`config.mk`:
```
export PLATFORM = asap7
export DESIGN_NAME = fx2_wr_arbiter_flat
export DESIGN_NICKNAME = d
export VERILOG_FILES = /design/src/rtl/fx2_wr_arbiter_if.sv /design/src/rtl/fx2_wr_arbiter.sv /design/src/flat_wrapper.sv
export SDC_FILE = /design/constraint.sdc
export NUM_CORES = 1
export LEC_CHECK = 0
export BUFFER_PORTS_ARGS = -buffer_cell BUFx2_ASAP7_75t_R
export CAP_MARGIN = 30
export CORE_AREA = 1.2 1.2 9.8 10
export CORNER = TC
export CTS_CLUSTER_SIZE = 8
export DETAILED_ROUTE_END_ITERATION = 10
export DIE_AREA = 0 0 11 11.2
export GPL_ROUTABILITY_DRIVEN = 0
export GPL_TIMING_DRIVEN = 0
export PLACE_DENSITY = 0.81
export SYNTH_ARGS = -nofsm -noshare
export SYNTH_HDL_FRONTEND = slang
export SYNTH_SLANG_ARGS = --single-unit
```
`constraint.sdc`:
```
# times in ps, capacitances in fF
create_clock -name clk_i -period 590 [get_ports clk_i]
set_input_delay 88.5 -clock clk_i [delete_from_list [all_inputs] [get_ports clk_i]]
set_output_delay 88.5 -clock clk_i [all_outputs]
set_load 2 [all_outputs]
```
`src/rtl/fx2_wr_arbiter_if.sv`:
```
// Handshake and pin bundle between the two word streams, the arbiter and the FX2 FIFO port.
// The arbiter itself uses the slave modport; the master modport is the environment side.
interface fx2_wr_arbiter_if;
    logic [15:0] a_data_i;
    logic        a_valid_i;
    logic        a_ready_o;
    logic [15:0] b_data_i;
    logic        b_valid_i;
    logic        b_last_i;
    logic        b_ready_o;
    logic        flush_i;
    logic        if_ready_i;
    logic [15:0] fd_o;
    logic        slwr_o;
    logic        pktend_o;
    logic        busy_o;

    modport slave (
        input  a_data_i, a_valid_i, b_data_i, b_valid_i, b_last_i,
        input  flush_i, if_ready_i,
        output a_ready_o, b_ready_o, fd_o, slwr_o, pktend_o, busy_o
    );

    modport master (
        output a_data_i, a_valid_i, b_data_i, b_valid_i, b_last_i,
        output flush_i, if_ready_i,
        input  a_ready_o, b_ready_o, fd_o, slwr_o, pktend_o, busy_o
    );
endinterface

```
`src/rtl/fx2_wr_arbiter.sv`:
```
// FX2 slave-FIFO write arbiter: B frames pre-empt the A stream, and short packets are committed with PKTEND.
// Define FX2_WR_ARBITER_ZLP_EN to turn a flush with nothing pending into a zero-length packet.
module fx2_wr_arbiter #(
    parameter int PKT_WORDS    = 256,
    parameter int IDLE_TIMEOUT = 1024,
    parameter int CW           = 16
) (
    input  logic            clk_i,
    input  logic            reset_i,
    fx2_wr_arbiter_if.slave bus
);
    localparam int WW = $clog2(PKT_WORDS);

    typedef enum logic [1:0] {IDLE, B_FRAME, PKTEND} state_t;

    state_t        state, state_n;
    logic [WW-1:0] word_cnt, word_cnt_n;
    logic [CW-1:0] idle_cnt, idle_cnt_n;
    logic          flush_pend, flush_pend_n;
    logic [15:0]   fd_q, fd_n;
    logic          slwr_q, slwr_n;
    logic          pktend_q, pktend_n;
    logic          pending, timeout, zlp, go;
    logic          a_acc, b_acc;

    always_comb begin
        pending = word_cnt != '0;
        timeout = idle_cnt == CW'(IDLE_TIMEOUT);
`ifdef FX2_WR_ARBITER_ZLP_EN
        zlp = flush_pend && !pending;
`else
        zlp = 1'b0;
`endif
        // Committing a packet outranks new words so a busy stream cannot starve a flush.
        go = state == IDLE && bus.if_ready_i
             && ((pending && (timeout || flush_pend)) || zlp);
        b_acc = !reset_i && bus.if_ready_i && bus.b_valid_i && !go
                && (state == IDLE || state == B_FRAME);
        a_acc = !reset_i && bus.if_ready_i && bus.a_valid_i && !bus.b_valid_i
                && !go && state == IDLE;
    end

    always_comb begin
        state_n      = state;
        word_cnt_n   = word_cnt;
        idle_cnt_n   = idle_cnt;
        flush_pend_n = flush_pend;
        fd_n         = fd_q;
        slwr_n       = a_acc || b_acc;
        pktend_n     = 1'b0;

        unique case (state)
            IDLE: begin
                if (go) begin
                    state_n = PKTEND;
                end else if (b_acc && !bus.b_last_i) begin
                    state_n = B_FRAME;
                end
            end
            B_FRAME: begin
                if (b_acc && bus.b_last_i) begin
                    state_n = IDLE;
                end
            end
            PKTEND: begin
                state_n = IDLE;
            end
            default: begin
                state_n = IDLE;
            end
        endcase

        if (go) begin
            pktend_n     = 1'b1;
            word_cnt_n   = '0;
            idle_cnt_n   = '0;
            flush_pend_n = 1'b0;
        end else begin
            // A flush with nothing to commit is dropped unless it becomes a ZLP.
            if (state == IDLE && flush_pend && !pending && !zlp) begin
                flush_pend_n = 1'b0;
            end
            if (a_acc || b_acc) begin
                word_cnt_n = (word_cnt == WW'(PKT_WORDS - 1)) ? '0
                                                              : word_cnt + 1'b1;
                idle_cnt_n = '0;
                fd_n       = b_acc ? bus.b_data_i : bus.a_data_i;
            end else if (state == IDLE && pending && !timeout) begin
                idle_cnt_n = idle_cnt + 1'b1;
            end
        end

        if (bus.flush_i) begin
            flush_pend_n = 1'b1;
        end
    end

    always_ff @(posedge clk_i or posedge reset_i) begin
        if (reset_i) begin
            state      <= IDLE;
            word_cnt   <= '0;
            idle_cnt   <= '0;
            flush_pend <= 1'b0;
            fd_q       <= '0;
            slwr_q     <= 1'b0;
            pktend_q   <= 1'b0;
        end else begin
            state      <= state_n;
            word_cnt   <= word_cnt_n;
            idle_cnt   <= idle_cnt_n;
            flush_pend <= flush_pend_n;
            fd_q       <= fd_n;
            slwr_q     <= slwr_n;
            pktend_q   <= pktend_n;
        end
    end

    assign bus.a_ready_o = a_acc;
    assign bus.b_ready_o = b_acc;
    assign bus.fd_o      = fd_q;
    assign bus.slwr_o    = slwr_q;
    assign bus.pktend_o  = pktend_q;
    assign bus.busy_o    = pending || state == B_FRAME;
endmodule

```
`src/flat_wrapper.sv`:
```
// flat-port wrapper written by rule: the top's interface ports become plain ports
module fx2_wr_arbiter_flat 
#(
    parameter int PKT_WORDS    = 256,
    parameter int IDLE_TIMEOUT = 1024,
    parameter int CW           = 16
)
  (clk_i, reset_i, bus_a_data_i, bus_a_valid_i, bus_b_data_i, bus_b_valid_i, bus_b_last_i, bus_flush_i, bus_if_ready_i, bus_a_ready_o, bus_b_ready_o, bus_fd_o, bus_slwr_o, bus_pktend_o, bus_busy_o);
  fx2_wr_arbiter_if bus_i ();
  input  logic clk_i;
  input  logic reset_i;
  input wire logic [$bits(bus_i.a_data_i)-1:0] bus_a_data_i;
  input wire logic [$bits(bus_i.a_valid_i)-1:0] bus_a_valid_i;
  input wire logic [$bits(bus_i.b_data_i)-1:0] bus_b_data_i;
  input wire logic [$bits(bus_i.b_valid_i)-1:0] bus_b_valid_i;
  input wire logic [$bits(bus_i.b_last_i)-1:0] bus_b_last_i;
  input wire logic [$bits(bus_i.flush_i)-1:0] bus_flush_i;
  input wire logic [$bits(bus_i.if_ready_i)-1:0] bus_if_ready_i;
  output wire logic [$bits(bus_i.a_ready_o)-1:0] bus_a_ready_o;
  output wire logic [$bits(bus_i.b_ready_o)-1:0] bus_b_ready_o;
  output wire logic [$bits(bus_i.fd_o)-1:0] bus_fd_o;
  output wire logic [$bits(bus_i.slwr_o)-1:0] bus_slwr_o;
  output wire logic [$bits(bus_i.pktend_o)-1:0] bus_pktend_o;
  output wire logic [$bits(bus_i.busy_o)-1:0] bus_busy_o;
  assign bus_i.a_data_i = bus_a_data_i;
  assign bus_i.a_valid_i = bus_a_valid_i;
  assign bus_i.b_data_i = bus_b_data_i;
  assign bus_i.b_valid_i = bus_b_valid_i;
  assign bus_i.b_last_i = bus_b_last_i;
  assign bus_i.flush_i = bus_flush_i;
  assign bus_i.if_ready_i = bus_if_ready_i;
  assign bus_a_ready_o = bus_i.a_ready_o;
  assign bus_b_ready_o = bus_i.b_ready_o;
  assign bus_fd_o = bus_i.fd_o;
  assign bus_slwr_o = bus_i.slwr_o;
  assign bus_pktend_o = bus_i.pktend_o;
  assign bus_busy_o = bus_i.busy_o;
  fx2_wr_arbiter #(.PKT_WORDS(PKT_WORDS), .IDLE_TIMEOUT(IDLE_TIMEOUT), .CW(CW)) u_core (.clk_i(clk_i), .reset_i(reset_i), .bus(bus_i));
endmodule
```
==> results of run 1 <==
-- power by group --
part	leakage, nW	internal [mW]	switching, mW
sequential	7.38	0.108	0.0157
clock	1.02	0.0244	0.0289
combinational	26.6	0.0897	0.101
-- sequential cells by signal, summed over array words and instances (netlist names) --
signal / count
u_core.bus.pktend_o: 1
u_core.flush_pend: 1
u_core.state: 2
u_core.idle_cnt: 16
u_core.bus.slwr_o: 1
u_core.word_cnt: 8
u_core.bus.fd_o: 16
-- per-layer routing --
metal,global-route usage,vias to the layer above
M1,-,1148
M2,0.174,1669
M3,0.172,172
M4,0.0187,49
M5,0.0242,0
M6,0,0
M7,0,-
-- layout make-up --
class	count	area, um2	area share
Tie cell	45	1.97	0.0405
Clock buffer	8	0.846	0.0174
Inverter	46	2.03	0.0417
Tap cell	64	1.87	0.0384
Buffer	9	0.802	0.0165
Multi-Input combinational cell	180	19.5	0.401
Sequential cell	45	17.1	0.351
Timing Repair Buffer	60	4.56	0.0939
-- final timing paths --
check | slack (ps) | to | cells after the start | startpoint
max | 162 | bus_a_ready_o | 6 | u_core.idle_cnt[8]
min | 44 | u_core.flush_pend | 3 | bus_flush_i
max reg2reg | 255 | u_core.word_cnt[0] | 6 | u_core.idle_cnt[0]
min reg2reg | 54 | u_core.flush_pend | 1 | u_core.flush_pend
max in group asynchronous | 455 | u_core.idle_cnt[12] | 3 | reset_i
min in group asynchronous | 56 | u_core.bus.fd_o[2] | 2 | reset_i
-- layout by cell type, fill, tap and decap left out, drive strengths merged, types with 3 or more instances in the layout --
cell / netlist / layout
OR4: 13 / 13
AND2: 8 / 8
AND5: 3 / 3
AO31: 8 / 8
AND4: 6 / 6
INV: 46 / 46
AOI21: 6 / 6
OAI21: 6 / 6
AND3: 16 / 16
TIEHI: 1 / 45
NOR2: 5 / 5
NAND2: 3 / 3
AO21: 9 / 9
DFFASRHQN: 45 / 45
OR3: 27 / 27
BUF: 9 / 77
XOR2: 3 / 3
OR2: 19 / 19
OA211: 5 / 5
OA21: 35 / 35
XNOR2: 3 / 3
-- metrics by stage --
step,cell area [um2],hold slack [ps]
final,48.6,43.9
after global routing,48.6,42.2
after CTS,48.6,44.4
after detailed placement,47.7,57.1
after global placement,47.5,56.6
after floorplan,41.3,54.7
-- worst max-delay path: stages, from the launching register on --
cell and delay [ps]:
DFFASRHQNx1 89, AND4x1 29, AND5x2 36, AO21x1 35
NAND2x1 26, AND5x1 44, BUFx2 24
-- cells by family after synthesis --
logic type / after synthesis / share of synthesized area
AND/OR/NAND/NOR: 102 / 0.247
AO/OA/AOI/OAI: 72 / 0.223
buffers and inverters: 55 / 0.0715
flip-flops: 45 / 0.433
XOR/XNOR: 6 / 0.0244
other: 1 / 0.00111
==> metrics, run 1 <==
vias in the first global route 2843; Clock Path Buffers 2; min cycle time layout 428 ps; total leakage power 35.0 nW; CTS sink cnt 45; RSZ-0062 raised after global routing no; Slew Viols, Final 0; number of distinct library cells after synthesis 30; total track usage 0.0804; Setup violations, final 0; worst rel slew slack 0.649; status finished, final reports clean; Crit Path Max Fanout 7; final hold viol count 0; Initial DRC Count 66; CTS Buf Count 5; Seq/Total Area, Yosys 0.433; Post-synth ARST share 1.00; fin util 0.659; WP data required 501 ps; synthesized area per cell 0.140 um2; core area 73.7 um2; Routed WL 801 um; pin count of the biggest net entering global routing 26; PwrDens 7570 nW/um2; HPWL after detailed placement 624 um; final worst path period share 0.725; # fillers 403; H-tree depth 2; setup TNS 0 ps; M3 WL 414 um; Worst Tran Pin Value 112 ps; post-CTS resize count 0; Worst-path clk slew 39 ps; critical path arrival 339 ps; Crit. End Element output pin; crit path launch type flop; Clk Latency, worst-skew pair 57 ps; most common cell in the netlist INVx1; Post-CTS Setup Inserts 0; Worst Skew 6.70 ps; DRC Markers 0; die width 11 um; Initial Utilization 0.534; total grt overflow 0; share of Yosys cell area claimed by the top area cell type 0.433; Cells after Synth 281; total die area 123 um2; Yosys reg bits 45; Worst Setup Slack, final 162 ps; Via Count 3038; num rows 32; vias per inst 6.65; post-synth design cell area 39.4 um2; Nets 431; DRT antenna net count 0; Yosys Warn Count 1; Fmax 2.34 GHz; maximum vdd drop 0.00222 V; hold_buf cts 0; Routed M4 length 60 um; crit path kind reg -> out; Worst Hold Class in -> reg; Synth Flop Type DFFASRHQNx1; Layout area overhead 23.4%; Power, Total 0.368 mW; top post-synthesis cells by count INVx1, DFFASRHQNx1, OA21x2, OR3x1, OR2x2; first-pass GRT wire length 1300 um; antenna diode count 0; Routed WL per cell 1.75 um; Die Ht 11.2 um; M2 wire length 288 um; non-filler cells, final 457; layout cell share with drive strength beyond 1 0.417; IO Pins 60; dpl ws 211 ps; CTS tree built; CTS root buffer BUFx2; DP Cell Count 449; Max Cap Violations 0; Port Buf Inserts 59; DR top layer M5; Initial DRT Pass Iterations 4; Synth area leaders DFFASRHQNx1, OA21x2, OR3x1, INVx1, AO31x2; cell taking the most area after synthesis DFFASRHQNx1
(Power assumes the default switching activity.)
==> run 2: changes to the inputs <==
==> constraint.sdc (replaced) <==
# times in ps, capacitances in fF
create_clock -name clk_i -period 410 [get_ports clk_i]
set_input_delay 61.5 -clock clk_i [delete_from_list [all_inputs] [get_ports clk_i]]
set_output_delay 61.5 -clock clk_i [all_outputs]
set_load 2 [all_outputs]
==> run 2 against run 1 <==
Effect of this change:
- highest routed layer unchanged
- routed wire length is 0.37% higher
- design area is 0.90% higher
- utilization increased by 0.59 points
==> metrics, run 2 (synthesized netlist as in run 1, its figures left out) <==
status finished, final reports clean (unchanged); CP max stage delay 86 ps (was 89 ps); Initial Utilization 0.534 (unchanged); Max Cap Violations 0 (unchanged); crit path kind reg -> out (unchanged); Worst Skew 7.18 ps (was 6.70 ps); hold_buf cts 0 (unchanged); critical path arrival 336 ps (was 339 ps); IO Pins 60 (unchanged); CTS tree built (unchanged); Initial DRT Pass Iterations 4 (unchanged); die width 11 um (unchanged); vias in the first global route 2843 (unchanged); Worst Hold Class in -> reg (unchanged); Nets 436 (was 431); min cycle time layout 398 ps; clock network power share 0.144 (was 0.145); Crit-path slowest cell DFFASRHQNx1 (unchanged); Psw 0.210 mW (was 0.145 mW); Setup violations, final 0 (unchanged); num rows 32 (unchanged); Pint 0.323 mW (was 0.222 mW); core area 73.7 um2 (unchanged); WHS 17.8 ps (was 43.9 ps); pin count of the biggest net entering global routing 26 (unchanged); Clk Latency, worst-skew pair 57 ps (about the same); combinational share of power 0.522 (was 0.518); Routed WL per cell 1.74 um (was 1.75 um); area of the multi-input gates 19.5 um2 (unchanged); Initial DRC Count 70 (was 66); antenna diode count 0 (unchanged); most frequent cells in the layout BUFx2, INVx1, DFFASRHQNx1, TIEHIx1, OA21x2 (unchanged); layout cell share with drive strength beyond 1 0.425 (was 0.417); RSZ-0062 raised after global routing no (unchanged); Port Buf Inserts 59 (unchanged); Worst Tran Pin Value 116 ps (was 112 ps); maximum vdd drop 0.00325 V (was 0.00222 V); final worst path period share 0.971; Crit. End Element output pin (unchanged); Clock Path Buffers 2 (unchanged); Seq pwr share 0.334 (was 0.337); worst rel slew slack 0.638 (was 0.649); post-CTS resize count 0 (unchanged); vias per inst 6.58 (was 6.65); switching share of total power 0.394 (was 0.395); Slew Viols, Final 0 (unchanged); Crit Path Max Fanout 6 (was 7); worst-path cell chain AND4x1, AND5x2, AO21x1, NAND2x1, AND5x1, BUFx2 (unchanged); Placed Area 47.7 um2 (unchanged); Worst Setup Slack, final 12.0 ps (was 162 ps); CTS Buf Count 5 (unchanged); Routed WL 804 um (was 801 um); # fillers 398 (was 403); total die area 123 um2 (unchanged); WP data required 349 ps (was 501 ps); HPWL after detailed placement 624 um (unchanged); commonest non-fill, non-tap cell in the layout BUFx2 (unchanged); Layout area overhead 24.5% (was 23.4%); DRT antenna net count 0 (unchanged); Fmax 2.51 GHz; FF+latch area 17.1 um2 (unchanged); CTS root buffer BUFx2 (unchanged); total grt overflow 0 (unchanged); total leakage power 35.9 nW (was 35.0 nW); Final Cell Area 49.0 um2 (was 48.6 um2); PwrDens 10900 nW/um2 (was 7570 nW/um2); final hold viol count 0 (unchanged); Worst-path clk slew 39 ps (about the same); crit path launch type flop (unchanged); first-pass GRT wire length 1300 um (unchanged); CTS sink cnt 45 (unchanged); DRC Markers 0 (unchanged); H-tree depth 2 (unchanged); dpl ws 58.4 ps (was 211 ps); Via Count 3042 (was 3038); Die Ht 11.2 um (unchanged); total track usage 0.0804 (unchanged)
run 2: final timing paths:
kind,slack [ps],endpoint,cells after the start,from
max,12,bus_a_ready_o,6,u_core.idle_cnt[9]
min,18,u_core.flush_pend,3,bus_flush_i
max reg2reg,79,u_core.bus.fd_o[2],6,u_core.state[0]
min reg2reg,55,u_core.flush_pend,1,u_core.flush_pend
max in group asynchronous,298,u_core.idle_cnt[8],3,reset_i
min in group asynchronous,28,u_core.bus.fd_o[2],2,reset_i
run 2: routing by layer:
metal  share of wire  track usage  wire length (um)
M3              0.52        0.172               417
M4             0.075       0.0187                60
M6                 0            0                 0
M7                 0            0                 0
M5             0.046       0.0242                37
M2              0.36        0.174               289
run 2: area by class of cell:
| class | count | share of cell area |
|---|---|---|
| flip-flops and latches | 45 | 0.348 |
| tie cells | 45 | 0.0401 |
| inverters | 46 | 0.0413 |
| repair buffers | 65 | 0.102 |
| plain buffers | 9 | 0.0164 |
| well taps | 64 | 0.0381 |
| multi-input cells | 180 | 0.397 |
| clock buffers | 8 | 0.0172 |
run 2: power by group through the flow:
| stage | clock network, mW | registers (mW) | logic, mW |
|---|---|---|---|
| after floorplan | 0 | 0.180 | 0.214 |
| after global routing | 0.0801 | 0.180 | 0.292 |
| after detailed placement | 0 | 0.183 | 0.274 |
| final | 0.0767 | 0.178 | 0.278 |
| after global placement | 0 | 0.182 | 0.270 |
| after CTS | 0.0769 | 0.178 | 0.275 |
run 2: stage by stage:
step / setup TNS, ps / std cells / total power, mW / utilization
floorplan: 0 / 325 / 0.394 / -
global placement: -1116 / 448 / 0.453 / 0.644
detailed placement: 0 / 449 / 0.457 / 0.648
CTS: 0 / 457 / 0.530 / 0.659
global route: 0 / 462 / 0.553 / 0.665
finish: 0 / 462 / 0.533 / 0.665
run 2: critical path: cells and delay by family (launching register included):
kind	cells	cell delay, ps
AO/OA/AOI/OAI	1	35
AND/OR/NAND/NOR	4	136
buffers and inverters	1	24
flip-flops	1	86
run 2: what timing repair did:
action	in CTS	in global routing
endpoints found under the setup margin	0	1
hold endpoints to repair	0	0
setup buffers	0	5
==> run 3: changes to the inputs <==
--- a/config.mk
+++ b/config.mk
@@ -7,14 +7,14 @@
 export LEC_CHECK = 0
 export BUFFER_PORTS_ARGS = -buffer_cell BUFx2_ASAP7_75t_R
 export CAP_MARGIN = 30
-export CORE_AREA = 1.2 1.2 9.8 10
+export CORE_AREA = 1.2 1.2 11.3 11.5
 export CORNER = TC
 export CTS_CLUSTER_SIZE = 8
 export DETAILED_ROUTE_END_ITERATION = 10
-export DIE_AREA = 0 0 11 11.2
+export DIE_AREA = 0 0 12.5 12.7
 export GPL_ROUTABILITY_DRIVEN = 0
 export GPL_TIMING_DRIVEN = 0
-export PLACE_DENSITY = 0.81
+export PLACE_DENSITY = 0.63
 export SYNTH_ARGS = -nofsm -noshare
 export SYNTH_HDL_FRONTEND = slang
 export SYNTH_SLANG_ARGS = --single-unit
==> run 3 against run 2 <==
Effect of this change:
- combinational power barely moved
- die area rose by 29%
- sequential share of layout area fell by 0.16 points
==> metrics, run 3 (synthesized netlist as in run 1, its figures left out) <==
hold_buf cts 0 (unchanged); antenna diode count 0 (unchanged); CTS sink cnt 45 (unchanged); CTS tree built (unchanged); Worst-path clk slew 42 ps (was 39 ps); total grt overflow 0 (unchanged); Clk Latency, worst-skew pair 57 ps (about the same); H-tree depth 2 (unchanged); CTS Buf Count 5 (unchanged); Initial Utilization 0.392 (was 0.534); vias per inst 6.39 (was 6.58); first-pass GRT wire length 1310 um (was 1300 um); r2r setup slk 69 ps (was 79 ps); critical path depth in cells 6 (unchanged); Setup violations, final 0 (unchanged); PwrDens 10600 nW/um2 (was 10900 nW/um2); total track usage 0.0625 (was 0.0804); switching share of total power 0.403 (was 0.394); Psw 0.210 mW (about the same); clock network power share 0.131 (was 0.144); CP Buf/Inv Count 1 (unchanged); Crit Path Max Fanout 5 (was 6); Placed Area 48.1 um2 (was 47.7 um2); num rows 37 (was 32); Nets 436 (unchanged); maximum vdd drop 0.00422 V (was 0.00325 V); Final Cell Area 49.3 um2 (was 49.0 um2); total die area 159 um2 (was 123 um2); CTS root buffer BUFx2 (unchanged); Routed WL 812 um (was 804 um); Seq pwr share 0.341 (was 0.334); worst rel slew slack 0.656 (was 0.638); crit path launch type flop (unchanged); Fmax 2.54 GHz (was 2.51 GHz); WP data required 349 ps (about the same); Worst Hold Class in -> reg (unchanged); number of cells on the worst reg-to-reg path 6 (unchanged); Slew Viols, Final 0 (unchanged); Routed WL per cell 1.72 um (was 1.74 um); core area 100 um2 (was 73.7 um2); RSZ-0062 raised after global routing no (unchanged); RR Startpoint u_core.idle_cnt[0] (was u_core.state[0]); Via Count 3014 (was 3042); most frequent cells in the layout BUFx2, INVx1, DFFASRHQNx1, TIEHIx1, OA21x2 (unchanged); Worst Skew 6.33 ps (was 7.18 ps); Initial DRC Count 70 (unchanged); CP max stage delay 83 ps (was 86 ps); Layout area overhead 25.1% (was 24.5%); FF-to-FF End u_core.word_cnt[0] (was u_core.bus.fd_o[2]); Clock Path Buffers 2 (unchanged); layout cell share with drive strength beyond 1 0.427 (was 0.425); status finished, final reports clean (unchanged); Worst Setup Slack, final 15.6 ps (was 12.0 ps); Pint 0.311 mW (was 0.323 mW); critical path endpoint bus_a_ready_o (unchanged); final hold viol count 0 (unchanged); IO Pins 60 (unchanged); Worst Tran Pin Value 110 ps (was 116 ps); fin util 0.491 (was 0.665); die width 12.5 um (was 11 um); combinational share of power 0.528 (was 0.522); DRT antenna net count 0 (unchanged); worst-path cell chain AND4x1, AND5x2, AO21x2, NAND2x1, AND5x1, BUFx2 (was AND4x1, AND5x2, AO21x1, NAND2x1, AND5x1, BUFx2); pin count of the biggest net entering global routing 30 (was 26); HPWL after detailed placement 618 um (was 624 um); DRC Markers 0 (unchanged); min cycle time layout 394 ps (was 398 ps); total leakage power 35.9 nW (about the same); Crit. End Element output pin (unchanged); vias in the first global route 2734 (was 2843); Die Ht 12.7 um (was 11.2 um); crit path from u_core.idle_cnt[0] (was u_core.idle_cnt[9]); Crit-path slowest cell DFFASRHQNx1 (unchanged); critical path arrival 333 ps (was 336 ps); dpl ws 57.1 ps (was 58.4 ps); commonest non-fill, non-tap cell in the layout BUFx2 (unchanged); crit path kind reg -> out (unchanged); Top delay family on crit path simple AND/OR/NAND/NOR gates (unchanged); final worst path period share 0.962 (was 0.971); Initial DRT Pass Iterations 3 (was 4); Port Buf Inserts 59 (unchanged); Max Cap Violations 0 (unchanged)
run 3: worst min path at each step:
stage               depth (start not counted)                end  slack [ps]              start
CTS                                         3  u_core.flush_pend          14        bus_flush_i
finish                                      3  u_core.flush_pend          15        bus_flush_i
floorplan                                   1  u_core.flush_pend          55  u_core.flush_pend
detailed placement                          1  u_core.flush_pend          57  u_core.flush_pend
global placement                            1  u_core.flush_pend          57  u_core.flush_pend
global route                                3  u_core.flush_pend          14        bus_flush_i
run 3: per-layer routing:
layer	wire length [um]	global-route usage	up-vias	share of wire
M7	0	0	-	0
M6	0	0	0	0
M5	36	0.0189	0	0.044
M4	82	0.0186	38	0.10
M3	373	0.120	172	0.46
M2	319	0.149	1646	0.39
M1	-	-	1158	-
run 3: through the flow:
step / cells / hold WS, ps / setup TNS, ps / total power, mW
floorplan: 325 / 54.7 / 0 / 0.394
global placement: 458 / 56.6 / -1440 / 0.455
detailed placement: 459 / 56.9 / 0 / 0.457
CTS: 467 / 14.4 / 0 / 0.524
global route: 472 / 13.8 / 0 / 0.544
finish: 472 / 15.4 / 0 / 0.522
run 3: final cells by class:
class                   count  area, um2
flip-flops and latches     45       17.1
plain buffers               9      0.802
well taps                  74       2.16
repair buffers             65       5.06
fillers                   545       51.1
clock buffers               6      0.569
multi-input cells         180       19.5
clock inverters             2      0.146
inverters                  46       2.03
tie cells                  45       1.97
run 3: worst register-to-register path: cells and delay by family, from the launching register on:
| family | cells | stage delay, ps |
|---|---|---|
| simple gates | 3 | 120 |
| flops | 1 | 83 |
| compound gates | 2 | 77 |
| buf+inv | 1 | 45 |
run 3: what timing repair did:
item / in CTS / in global routing
resized for setup: 0 / 1
setup buffers: 0 / 5
endpoints found under the setup margin: 0 / 2
run 3: power groups by stage:
stage	clock (mW)	combinational, mW	sequential (mW)
after floorplan	0	0.214	0.180
after global placement	0	0.272	0.183
after detailed placement	0	0.275	0.182
after CTS	0.0701	0.276	0.178
after global routing	0.0738	0.290	0.180
final	0.0685	0.275	0.178
